## src/rtl/truth_table_sequencer_if.sv

```systemverilog
// truth_table_sequencer_if: control inputs and row outputs of the sequencer.
// master drives start/pause/abort; slave is the sequencer.
interface truth_table_sequencer_if #(
  parameter int unsigned N_INPUTS = 3
);
  logic                start;
  logic                pause;
  logic                abort;
  logic [N_INPUTS-1:0] vec;
  logic [N_INPUTS-1:0] idx;
  logic                vec_valid;
  logic                busy;
  logic                done;

  modport master (
    output start, pause, abort,
    input  vec, idx, vec_valid, busy, done
  );

  modport slave (
    input  start, pause, abort,
    output vec, idx, vec_valid, busy, done
  );
endinterface

```

## src/rtl/truth_table_sequencer.sv

```systemverilog
// truth_table_sequencer: steps an N-bit vector through all 2^N rows, DWELL cycles each.
// Define TTS_GRAY_EN to present rows in Gray-code order (idx stays binary).
module truth_table_sequencer #(
  parameter int unsigned N_INPUTS = 3,
  parameter int unsigned DWELL    = 10
) (
  input  logic                  clk,
  input  logic                  rst_n,
  truth_table_sequencer_if.slave bus
);

  localparam logic [N_INPUTS-1:0] LAST   = {N_INPUTS{1'b1}};
  localparam logic [N_INPUTS-1:0] ONE    = N_INPUTS'(1);
  localparam logic [15:0]         RELOAD = 16'(DWELL - 1);

  typedef enum logic [1:0] {
    IDLE = 2'd0,
    RUN  = 2'd1,
    DONE = 2'd2
  } state_e;

  state_e              state_q, state_d;
  logic [N_INPUTS-1:0] idx_q, idx_d;
  logic [15:0]         cnt_q, cnt_d;
  logic [N_INPUTS-1:0] row;

  always_ff @(posedge clk or negedge rst_n) begin
    if (!rst_n) begin
      state_q <= IDLE;
      idx_q   <= '0;
      cnt_q   <= '0;
    end else begin
      state_q <= state_d;
      idx_q   <= idx_d;
      cnt_q   <= cnt_d;
    end
  end

  always_comb begin
    state_d = state_q;
    idx_d   = idx_q;
    cnt_d   = cnt_q;
    unique case (state_q)
      IDLE: begin
        if (bus.start) begin
          state_d = RUN;
          idx_d   = '0;
          cnt_d   = RELOAD;
        end
      end
      RUN: begin
        // abort outranks pause, pause outranks counting
        if (bus.abort) begin
          state_d = IDLE;
          idx_d   = '0;
          cnt_d   = '0;
        end else if (bus.pause) begin
          cnt_d = cnt_q;
        end else if (cnt_q != '0) begin
          cnt_d = cnt_q - 16'd1;
        end else if (idx_q != LAST) begin
          idx_d = idx_q + ONE;
          cnt_d = RELOAD;
        end else begin
          state_d = DONE;
          idx_d   = '0;
        end
      end
      DONE: begin
        state_d = IDLE;
        idx_d   = '0;
        cnt_d   = '0;
      end
      default: begin
        state_d = IDLE;
        idx_d   = '0;
        cnt_d   = '0;
      end
    endcase
  end

`ifdef TTS_GRAY_EN
  assign row = idx_q ^ (idx_q >> 1);
`else
  assign row = idx_q;
`endif

  assign bus.vec       = (state_q == RUN) ? row : '0;
  assign bus.idx       = (state_q == RUN) ? idx_q : '0;
  assign bus.vec_valid = (state_q == RUN);
  assign bus.busy      = (state_q == RUN);
  assign bus.done      = (state_q == DONE);

endmodule

```

## src/flat_wrapper.sv

```systemverilog
// flat-port wrapper written by rule: the top's interface ports become plain ports
module truth_table_sequencer_flat 
#(
  parameter int unsigned N_INPUTS = 3,
  parameter int unsigned DWELL    = 10
)
  (clk, rst_n, bus_start, bus_pause, bus_abort, bus_vec, bus_idx, bus_vec_valid, bus_busy, bus_done);
  truth_table_sequencer_if #(.N_INPUTS(N_INPUTS)) bus_i ();
  input  logic clk;
  input  logic rst_n;
  input wire logic [$bits(bus_i.start)-1:0] bus_start;
  input wire logic [$bits(bus_i.pause)-1:0] bus_pause;
  input wire logic [$bits(bus_i.abort)-1:0] bus_abort;
  output wire logic [$bits(bus_i.vec)-1:0] bus_vec;
  output wire logic [$bits(bus_i.idx)-1:0] bus_idx;
  output wire logic [$bits(bus_i.vec_valid)-1:0] bus_vec_valid;
  output wire logic [$bits(bus_i.busy)-1:0] bus_busy;
  output wire logic [$bits(bus_i.done)-1:0] bus_done;
  assign bus_i.start = bus_start;
  assign bus_i.pause = bus_pause;
  assign bus_i.abort = bus_abort;
  assign bus_vec = bus_i.vec;
  assign bus_idx = bus_i.idx;
  assign bus_vec_valid = bus_i.vec_valid;
  assign bus_busy = bus_i.busy;
  assign bus_done = bus_i.done;
  truth_table_sequencer #(.N_INPUTS(N_INPUTS), .DWELL(DWELL)) u_core (.clk(clk), .rst_n(rst_n), .bus(bus_i));
endmodule
```

## config.mk

```make
export PLATFORM = asap7
export DESIGN_NAME = truth_table_sequencer_flat
export DESIGN_NICKNAME = d
export VERILOG_FILES = /design/src/rtl/truth_table_sequencer_if.sv /design/src/rtl/truth_table_sequencer.sv /design/src/flat_wrapper.sv
export SDC_FILE = /design/constraint.sdc
export NUM_CORES = 1
export LEC_CHECK = 0
export BUFFER_PORTS_ARGS = -buffer_cell BUFx4_ASAP7_75t_R
export CORE_ASPECT_RATIO = 1.75
export CORE_MARGIN = 1.5
export CORE_UTILIZATION = 45
export CORNER = BC
export CTS_BUF_LIST = BUFx8_ASAP7_75t_R
export DETAILED_ROUTE_END_ITERATION = 10
export PLACE_DENSITY_LB_ADDON = 0.1
export SYNTH_ARGS = -nofsm -noshare
export SYNTH_HDL_FRONTEND = slang
export SYNTH_SLANG_ARGS = --single-unit
export TNS_END_PERCENT = 10
```

## constraint.sdc

```tcl
# times in ps, capacitances in fF
create_clock -name clk -period 240 [get_ports clk]
set_input_delay 12 -clock clk [delete_from_list [all_inputs] [get_ports clk]]
set_output_delay 12 -clock clk [all_outputs]
set_load 2 [all_outputs]
```

==> results.md, run 1 <==
* Status: finished clean
* Grt M3 use at 12.8%
* CTS Buf Count at 3
* Setup ws final at 13.4 ps
* Final Wtd Congestion at 0.498
* CTS max path bufs at 2
* Congestion Overflow GR at 0
* GRT Max-Usage Layer: M3
* Htree depth at 1
* Synth Warn # at 1
* Mapped Area at 19.9 sq um
* Measured slew at the worst slew-check pin at 72.6 ps
* Chip Height at 11.8 um
* # IOs at 14
* R2R cell count at 5
* Total wire length at 410 um
* Critical Path Sink: u_core.cnt_q[10]
* HP Class: input pin to register
* Minimum clock period at 227 ps
* Final setup fails at 0
* GR Util M4 at 1.10%
* Setup TNS Final at 0 ps
* First-pass iteration count of the detailed router at 2
* Layout area overhead at 24.7%
* Sequential Power Share at 25.4%
* CTS-repair resized insts at 0
* WP data arrival at 247 ps
* Routed WL per cell at 1.65 um
* LEAKAGE at 12.7 nW
* Clock latency on the worst-skew pair at 35 ps
* Post-synthesis cell type count at 31
* Worst EP required at 261 ps
* Synthesized area per cell at 0.138 sq um
* Critical path capture point type: register
* Max Slew Vio Count at 0
* Gate power share at 61.9%
* Critical path launch point type: register
* ANT nets after route at 0
* Final period util at 94.4%
* DP Area at 24.1 sq um
* Crit path max-delay family: simple AND/OR/NAND/NOR gates
* Vias in the first global route at 1391
* Reg2reg setup slack at 13 ps
* TritonCTS clock tree: done
* Commonest non-fill, non-tap cells in the layout: DFFASRHQNx1, TIEHIx1, INVx1
* Fillcell total at 244
* VDD IR max at 8960 uV
* First-pass GRT wire length at 668 um
* Starting density of the core at 46.4%
* Cell-internal power at 0.435 mW
* Crit path launch: u_core.cnt_q[1]
* Dpl ws at 16.7 ps
* Max Clock Skew at 1.87 ps
* Hold Fails Final Rpt at 0
* Syn Inst Count at 144
* Crit path buf inv count at 0
* Die extent in x at 8.03 um
* Total core area at 42.9 sq um
* Largest net degree at the start of global routing at 22
* Peak Freq at 4.41 GHz
* Crit Reg-Reg Endpoint: u_core.cnt_q[10]
* Crit Path Category: register to register
* Vias per inst at 6.00
* Slowest stage delay, CP at 57 ps
* Sw power at 0.356 mW
* Switching share of total power at 45.0%
* Initial drt markers at 19
* RSZ-0062 raised after global routing: no
* Worst hold slack at 1.74 ps
* Crit-path slowest cell: DFFASRHQNx1
* Clk pwr share at 12.7%
* Drt drc at 0
* Inst Count DP at 243
* Worst-path clk slew at 12 ps
* Tot GR Track Use at 5.37%
* Power density cells at 31800 mW/mm^2
* Rows at 32
* DIE AREA at 94.8 sq um
* Crit path cell chain: AND5x2 > NAND3x1 > OR4x1 > NAND2x1 > AO221x2
* Sequential element share of the synthesized area at 39.9%
* Slew margin rel. at 77.3%
* CTS sink cnt at 21
* Total power at 0.790 mW
* Max-Cap Viols at 0
* Fin area at 24.9 sq um
* Grt M2 use at 10.2%
* Critical path depth at 5
* Final HPWL DP at 332 um
* Postcts setup bufs at 0
* Clock Tree Root: BUFx8
* Vias at 1494
* Hold_buf cts at 2
* Nets at 191
* ANT cells at 0
* FF+latch count, synth at 21
* Cell Count, Final, Fillers Out at 249
* Port Buffers at 13
* Share of cells above drive strength 1 at 27.6%
* Crit path max fanout at 8
* FF-to-FF Start: u_core.cnt_q[1]
* Fin util at 57.9%
==> routing by layer <==
layer | up-vias | routed length [um]
M7 | - | 0
M6 | 0 | 0
M5 | 0 | 7
M4 | 7 | 22
M3 | 72 | 236
M2 | 847 | 143
M1 | 568 | -
==> worst reg2reg max path, stage by stage (launching register included) <==
cell and delay (ps):
DFFASRHQNx1 57, AND5x2 42, NAND3x1 17, OR4x1 39, NAND2x1 29, AO221x2 29
==> logic make-up after synthesis <==
| logic type | after synthesis | share of synthesized area (%) |
|---|---|---|
| AO/OA/AOI/OAI | 38 | 21.3 |
| XOR/XNOR | 1 | 0.805 |
| buffers and inverters | 24 | 7.39 |
| flip-flops | 21 | 39.9 |
| other | 1 | 0.219 |
| AND/OR/NAND/NOR | 59 | 30.4 |
==> synthesized netlist by cell type <==
library cell	number	share of area [%]
AND5x1	1	0.59
TIEHIx1	1	0.22
AND4x1	6	3.1
NAND2x1	13	5.7
AND5x2	2	2.9
OA211x2	3	1.8
OAI21x1	8	4.7
BUFx6f	2	1.5
OR4x1	4	2.0
AO221x2	1	0.80
OR2x2	3	1.3
AOI22x1	1	0.73
XNOR2x2	1	0.80
OR3x1	4	1.8
AND2x2	5	2.2
NOR2x1	7	3.1
INVx1	15	3.3
AND3x1	11	4.8
AO221x1	1	0.73
NAND3x1	1	0.80
AOI21x1	3	1.8
AO21x1	12	5.3
AND4x2	1	0.59
BUFx2	6	2.2
DFFASRHQNx1	21	40
AO32x1	1	0.59
OA21x2	4	2.0
OA33x2	1	0.73
BUFx3	1	0.44
OAI22x1	3	2.2
NOR3x2	1	1.5
==> registers in the layout (all words and copies together), names as in the netlist <==
signal / flops
u_core.cnt_q: 16
u_core.idx_q: 3
u_core.state_q: 2
==> worst min path at each step <==
stage,start,end,slack [ps],cells after the start
after CTS,bus_start,u_core.state_q[0],1,3
after global placement,rst_n,u_core.idx_q[2],21,1
after global routing,bus_start,u_core.state_q[0],2,3
after detailed placement,rst_n,u_core.idx_q[0],21,1
final,bus_start,u_core.state_q[0],2,3
after floorplan,rst_n,u_core.cnt_q[0],-5,0
==> power groups by stage <==
stage                     sequential, mW  combinational, mW  clock [mW]
after floorplan                    0.211              0.397           0
after global placement             0.203              0.483           0
after detailed placement           0.203              0.485           0
after CTS                          0.201              0.488       0.102
after global routing               0.204              0.510       0.104
final                              0.201              0.489       0.100
==> area by class of cell <==
| type | instances | area (sq um) | area share [%] |
|---|---|---|---|
| multi-input combinational | 98 | 10.5 | 42.1 |
| clock buffer | 3 | 0.525 | 2.11 |
| tie | 21 | 0.919 | 3.70 |
| sequential | 21 | 7.96 | 32.0 |
| timing repair buffer | 26 | 2.43 | 9.79 |
| clock inverter | 1 | 0.0437 | 0.176 |
| inverter | 15 | 0.656 | 2.64 |
| tap | 64 | 1.87 | 7.51 |
(Power assumes the default switching activity.)
==> run 2: changes to the inputs <==
--- a/config.mk
+++ b/config.mk
@@ -8,11 +8,12 @@
 export BUFFER_PORTS_ARGS = -buffer_cell BUFx4_ASAP7_75t_R
 export CORE_ASPECT_RATIO = 1.75
 export CORE_MARGIN = 1.5
-export CORE_UTILIZATION = 45
+export CORE_UTILIZATION = 50
 export CORNER = BC
 export CTS_BUF_LIST = BUFx8_ASAP7_75t_R
 export DETAILED_ROUTE_END_ITERATION = 10
 export PLACE_DENSITY_LB_ADDON = 0.1
+export RECOVER_POWER = 25
 export SYNTH_ARGS = -nofsm -noshare
 export SYNTH_HDL_FRONTEND = slang
 export SYNTH_SLANG_ARGS = --single-unit
==> run 2 against run 1 <==
  * Power is 0.17% lower
  * Critical path type unchanged
  * Largest power group unchanged
  * Fmax rose by 2.9%
  * Clock-buffer cell count did not move
  * Worst hold slack lost 0.69 ps
  * Largest cell class unchanged
==> results.md, run 2 (synthesis results as in run 1) <==
* First-pass iteration count of the detailed router at 2
* Initial drt markers at 29
* Max-Cap Viols at 0
* Minimum clock period at 220 ps
* Max Clock Skew at 2.03 ps
* Worst EP required at 261 ps
* Crit-path slowest cell: DFFASRHQNx1
* TritonCTS clock tree: done
* Starting density of the core at 51.8%
* Reg2reg setup slack at 20 ps
* Dpl ws at 22.9 ps
* Register area at 7.96 sq um
* Multi-input logic area at 10.5 sq um
* Congestion Overflow GR at 0
* Htree depth at 1
* Worst-path clk slew at 12 ps
* WP data arrival at 241 ps
* Tot GR Track Use at 5.93%
* Setup ws final at 19.8 ps
* Crit path cell chain: AND5x2 > NAND3x1 > OR4x1 > NAND2x1 > AO221x2
* Max FFs per register at 16
* Chip Height at 11.4 um
* Hold Fails Final Rpt at 0
* Fin util at 64.2%
* Inst Count DP at 238
* ANT cells at 0
* R2R cell count at 5
* Final Wtd Congestion at 0.521
* Critical path launch point type: register
* Total wire length at 408 um
* CTS-repair resized insts at 0
* Hold Path Stages at 3
* Vias at 1482
* Clock Tree Root: BUFx8
* Status: finished clean
* Layout area overhead at 24.1%
* Slew margin rel. at 77.2%
* Hold_buf cts at 2
* Crit Path Category: register to register
* Hold path startpoint: bus_start
* Hold endpoint: u_core.state_q[0]
* Final HPWL DP at 320 um
* Fillcell total at 222
* Clock latency on the worst-skew pair at 35 ps
* DIE AREA at 88.2 sq um
* LEAKAGE at 12.7 nW
* Postcts setup bufs at 0
* RSZ-0062 raised after global routing: no
* Power density cells at 31900 mW/mm^2
* Rows at 30
* Cell Count, Final, Fillers Out at 244
* Fin area at 24.7 sq um
* Critical path capture point type: register
* CTS Buf Count at 3
* Nets at 190
* Measured slew at the worst slew-check pin at 73.0 ps
* Worst hold slack at 1.05 ps
* ANT nets after route at 0
* Largest Register: u_core.cnt_q
* Drt drc at 0
* FF-to-FF Start: u_core.cnt_q[4]
* Crit path buf inv count at 0
* First-pass GRT wire length at 669 um
* CTS sink cnt at 21
* VDD IR max at 9510 uV
* CTS max path bufs at 2
* Crit path launch: u_core.cnt_q[4]
* Port Buffers at 13
* Largest net degree at the start of global routing at 22
* Total core area at 38.5 sq um
* DP Area at 24.0 sq um
* Share of cells above drive strength 1 at 27.7%
* Routed WL per cell at 1.67 um
* Peak Freq at 4.54 GHz
* Crit path max fanout at 8
* Crit path max-delay family: simple AND/OR/NAND/NOR gates
* Commonest non-fill, non-tap cells in the layout: DFFASRHQNx1, TIEHIx1, INVx1
* Final period util at 91.8%
* Vias per inst at 6.07
* HP Class: input pin to register
* Largest regs: u_core.cnt_q: 16 flops, u_core.idx_q: 3 flops, u_core.state_q: 2 flops
* Total power at 0.789 mW
* # IOs at 14
* Setup TNS Final at 0 ps
* Die extent in x at 7.77 um
* Max Slew Vio Count at 0
* Crit Reg-Reg Endpoint: u_core.cnt_q[10]
* Vias in the first global route at 1386
* Final setup fails at 0
* Slowest stage delay, CP at 51 ps
-- run 2: cell types whose count changed in the layout (fill, tap and decap cells not counted), sizes merged --
cell	before	now
BUF	29	28
-- run 2: worst min-delay path, cell delays in order --
cell and delay (ps):
BUFx4 16, NOR2x1 10, NOR2x1 9
-- run 2: power by group --
group / leakage (nW) / switching, mW / internal, mW / total [mW]
Sequential: 2.19 / 0.0415 / 0.160 / 0.201
Combinational: 10.0 / 0.271 / 0.216 / 0.487
Clock: 0.489 / 0.0424 / 0.0581 / 0.100
Total: 12.7 / 0.355 / 0.434 / 0.789
-- run 2: per-layer routing --
layer,vias up,global-route usage [%],wire [um]
M1,566,-,-
M2,846,11.9,139
M3,65,14.1,239
M4,5,1.05,25
M5,0,1.13,4
M6,0,0,0
M7,-,0,0
-- run 2: cell type report --
type,instances,share of cell area [%]
clock buffers,3,2.12
clock inverters,1,0.236
inverters,15,2.65
multi-input cells,98,42.3
flip-flops and latches,21,32.2
well taps,60,7.08
tie cells,21,3.71
repair buffers,25,9.73
-- run 2: worst max-delay path by stage --
stage	endpoint	slack (ps)	cells after the start
finish	u_core.cnt_q[10]	20	5
global route	u_core.cnt_q[10]	13	5
CTS	u_core.cnt_q[9]	21	5
detailed placement	u_core.cnt_q[10]	23	5
global placement	u_core.cnt_q[9]	25	5
floorplan	u_core.cnt_q[10]	30	5
==> run 3: changes to the inputs <==
--- a/config.mk
+++ b/config.mk
@@ -5,6 +5,7 @@
 export SDC_FILE = /design/constraint.sdc
 export NUM_CORES = 1
 export LEC_CHECK = 0
+export ABC_AREA = 1
 export BUFFER_PORTS_ARGS = -buffer_cell BUFx4_ASAP7_75t_R
 export CORE_ASPECT_RATIO = 1.75
 export CORE_MARGIN = 1.5
==> run 3 against run 2 <==
  * Die area increased by 12%
  * Wire length fell by 0.25%
  * Clock skew is 0.55 ps lower
  * Worst hold slack better by 10 ps
  * Utilization shrank 3.0 points
  * Via count down 1.9%
  * Fmax decreased by 2.1%
  * First-iteration DRC count up 6.9%
  * Sequential share of layout area fell by 3.8 points
  * Sequential power grew 24%
  * Largest cell class unchanged
  * Largest power group unchanged
==> results.md, run 3 <==
* Sw power at 0.611 mW
* Share of cells above drive strength 1 at 27.0%
* Fillcell total at 267
* Cell-internal power at 0.574 mW
* Fin area at 28.0 sq um
* Switching share of total power at 51.6%
* Clk pwr share at 8.5%
* Max Clock Skew at 1.48 ps
* Gate power share at 70.4%
* LEAKAGE at 14.4 nW
* Crit path cell chain: NAND2x2 > NOR2x2 > AOI21x1 > INVx4 > NOR2x2 > OAI21x1 > NAND2x2
* First-pass iteration count of the detailed router at 2
* TritonCTS clock tree: done
* Crit-path slowest cell: DFFASRHQNx1
* Final period util at 93.7%
* Leading cell type in the layout, fill and taps excluded: OAI21x1
* CTS max path bufs at 2
* Ys async rst share at 100%
* Sequential element share of the synthesized area at 33.8%
* Nets at 217
* Commonest non-fill, non-tap cells in the layout: OAI21x1, NAND2x1, DFFASRHQNx1, TIEHIx1, INVx1
* RSZ-0062 raised after global routing: no
* Worst-path clk slew at 12 ps
* Starting density of the core at 51.5%
* Status: finished clean
* Rows at 33
* Max Slew Vio Count at 0
* Total core area at 45.7 sq um
* Clock latency on the worst-skew pair at 34 ps
* First-pass GRT wire length at 686 um
* Port Buffers at 13
* Critical path launch point type: register
* WP data arrival at 246 ps
* Vias in the first global route at 1484
* Hold Fails Final Rpt at 0
* Drt drc at 0
* Die extent in x at 8.19 um
* Grt M2 use at 9.60%
* HP Class: input pin to register
* Synthesized area per cell at 0.136 sq um
* VDD IR max at 15500 uV
* Ys flop type: DFFASRHQNx1
* Synth top area cells: DFFASRHQNx1, OAI21x1, NAND2x1
* Most common cell in the synthesized netlist: OAI21x1
* Congestion Overflow GR at 0
* Final HPWL DP at 343 um
* Largest Register: u_core.cnt_q
* Largest net degree at the start of global routing at 22
* Total wire length at 407 um
* ANT cells at 0
* Minimum clock period at 225 ps
* Grt M3 use at 13.0%
* Max FFs per register at 16
* Crit path max fanout at 11
* CTS sink cnt at 21
* Slew margin rel. at 76.3%
* Worst EP required at 261 ps
* Crit Path Category: register to register
* Max-Cap Viols at 0
* Area leader, netlist: DFFASRHQNx1
* Measured slew at the worst slew-check pin at 75.7 ps
* DIE AREA at 98.9 sq um
* GRT Max-Usage Layer: M3
* Clock Tree Root: BUFx8
* Top cell type's share of synthesized area at 33.8%
* Synth Warn # at 1
* GR Util M4 at 1.44%
* Peak Freq at 4.44 GHz
* DP Area at 27.3 sq um
* Final Wtd Congestion at 0.533
* Commonest cells in the synthesized netlist: OAI21x1, NAND2x1, DFFASRHQNx1, INVx1, NOR2x1
* CTS Buf Count at 3
* Setup TNS Final at 0 ps
* Final setup fails at 0
* Vias at 1454
* Tot GR Track Use at 5.33%
* Layout area overhead at 18.9%
* Initial drt markers at 31
* Post-synthesis cell type count at 23
* Vias per inst at 5.25
* Power density cells at 42300 mW/mm^2
* Chip Height at 12.1 um
* # IOs at 14
* Mapped Area at 23.5 sq um
* Routed WL per cell at 1.47 um
* Sequential Power Share at 21.1%
* Htree depth at 1
* ANT nets after route at 0
* Slowest stage delay, CP at 55 ps
* Largest regs: u_core.cnt_q: 16 flops, u_core.idx_q: 3 flops, u_core.state_q: 2 flops
* FF+latch count, synth at 21
* Critical path capture point type: register
* Syn Inst Count at 173
==> run 3: layout make-up <==
cell class / count / area, sq um / area share, %
multi-input combinational: 122 / 13.5 / 48.4
sequential: 21 / 7.96 / 28.4
timing repair buffer: 21 / 2.00 / 7.13
tap: 66 / 1.92 / 6.87
inverter: 22 / 1.09 / 3.90
tie: 21 / 0.919 / 3.28
clock buffer: 3 / 0.525 / 1.87
clock inverter: 1 / 0.0437 / 0.156
==> run 3: metrics by stage <==
stage / util (%) / hold slack [ps] / setup WS (ps) / instances / power, mW
final: 61.3 / 11.1 / 15.0 / 277 / 1.18
after global routing: 61.3 / 11.5 / 7.89 / 277 / 1.23
after CTS: 61.3 / 10.7 / 16.7 / 277 / 1.19
after detailed placement: 59.7 / 20.7 / 18.4 / 271 / 1.09
after global placement: 59.7 / 20.6 / 23.5 / 271 / 1.08
after floorplan: - / -4.90 / 29.6 / 193 / 0.992
==> run 3: final timing paths <==
check | cells past startpoint | from | slack, ps | end
setup / recovery | 7 | u_core.state_q[1] | 15 | u_core.cnt_q[7]
hold / removal | 3 | bus_abort | 11 | u_core.state_q[1]
setup reg to reg | 7 | u_core.state_q[1] | 15 | u_core.cnt_q[7]
hold reg to reg | 1 | u_core.cnt_q[15] | 40 | u_core.cnt_q[15]
max in group asynchronous | 3 | rst_n | 210 | u_core.cnt_q[5]
min in group asynchronous | 3 | rst_n | 12 | u_core.cnt_q[14]
==> run 3: worst max-delay path: cells and delay by family (launching register included) <==
kind	cells	cell delay, ps
compound gates	2	47
simple gates	4	87
flops	1	55
buf+inv	1	17
==> run 3: power by group through the flow <==
stage,combinational (mW),sequential (mW),clock (mW)
2_1_floorplan,0.748,0.244,0
3_3_place_gp,0.830,0.251,0
3_5_place_dp,0.838,0.253,0
4_1_cts,0.841,0.251,0.102
5_1_grt,0.872,0.254,0.106
6_report,0.834,0.250,0.101
==> run 3: cell families after synthesis <==
| group | Yosys count | share of synthesized area [%] |
|---|---|---|
| simple gates | 73 | 32.2 |
| compound gates | 40 | 19.2 |
| buf+inv | 29 | 8.48 |
| flops | 21 | 33.8 |
| xor+xnor | 9 | 6.13 |
| other cells | 1 | 0.186 |
==> run 3: timing repair <==
item | CTS | global route
hold endpoints to repair | 21 | 0
setup buffers | 0 | 0
resized for setup | 0 | 0
hold buffers | 2 | 0
==> run 3: metal layers <==
metal | routed length [um] | vias to the layer above | part of all wire [%]
M7 | 0 | - | 0
M6 | 0 | 0 | 0
M5 | 6 | 0 | 1.5
M4 | 19 | 8 | 4.7
M3 | 254 | 42 | 62
M2 | 126 | 813 | 31
M1 | - | 591 | -
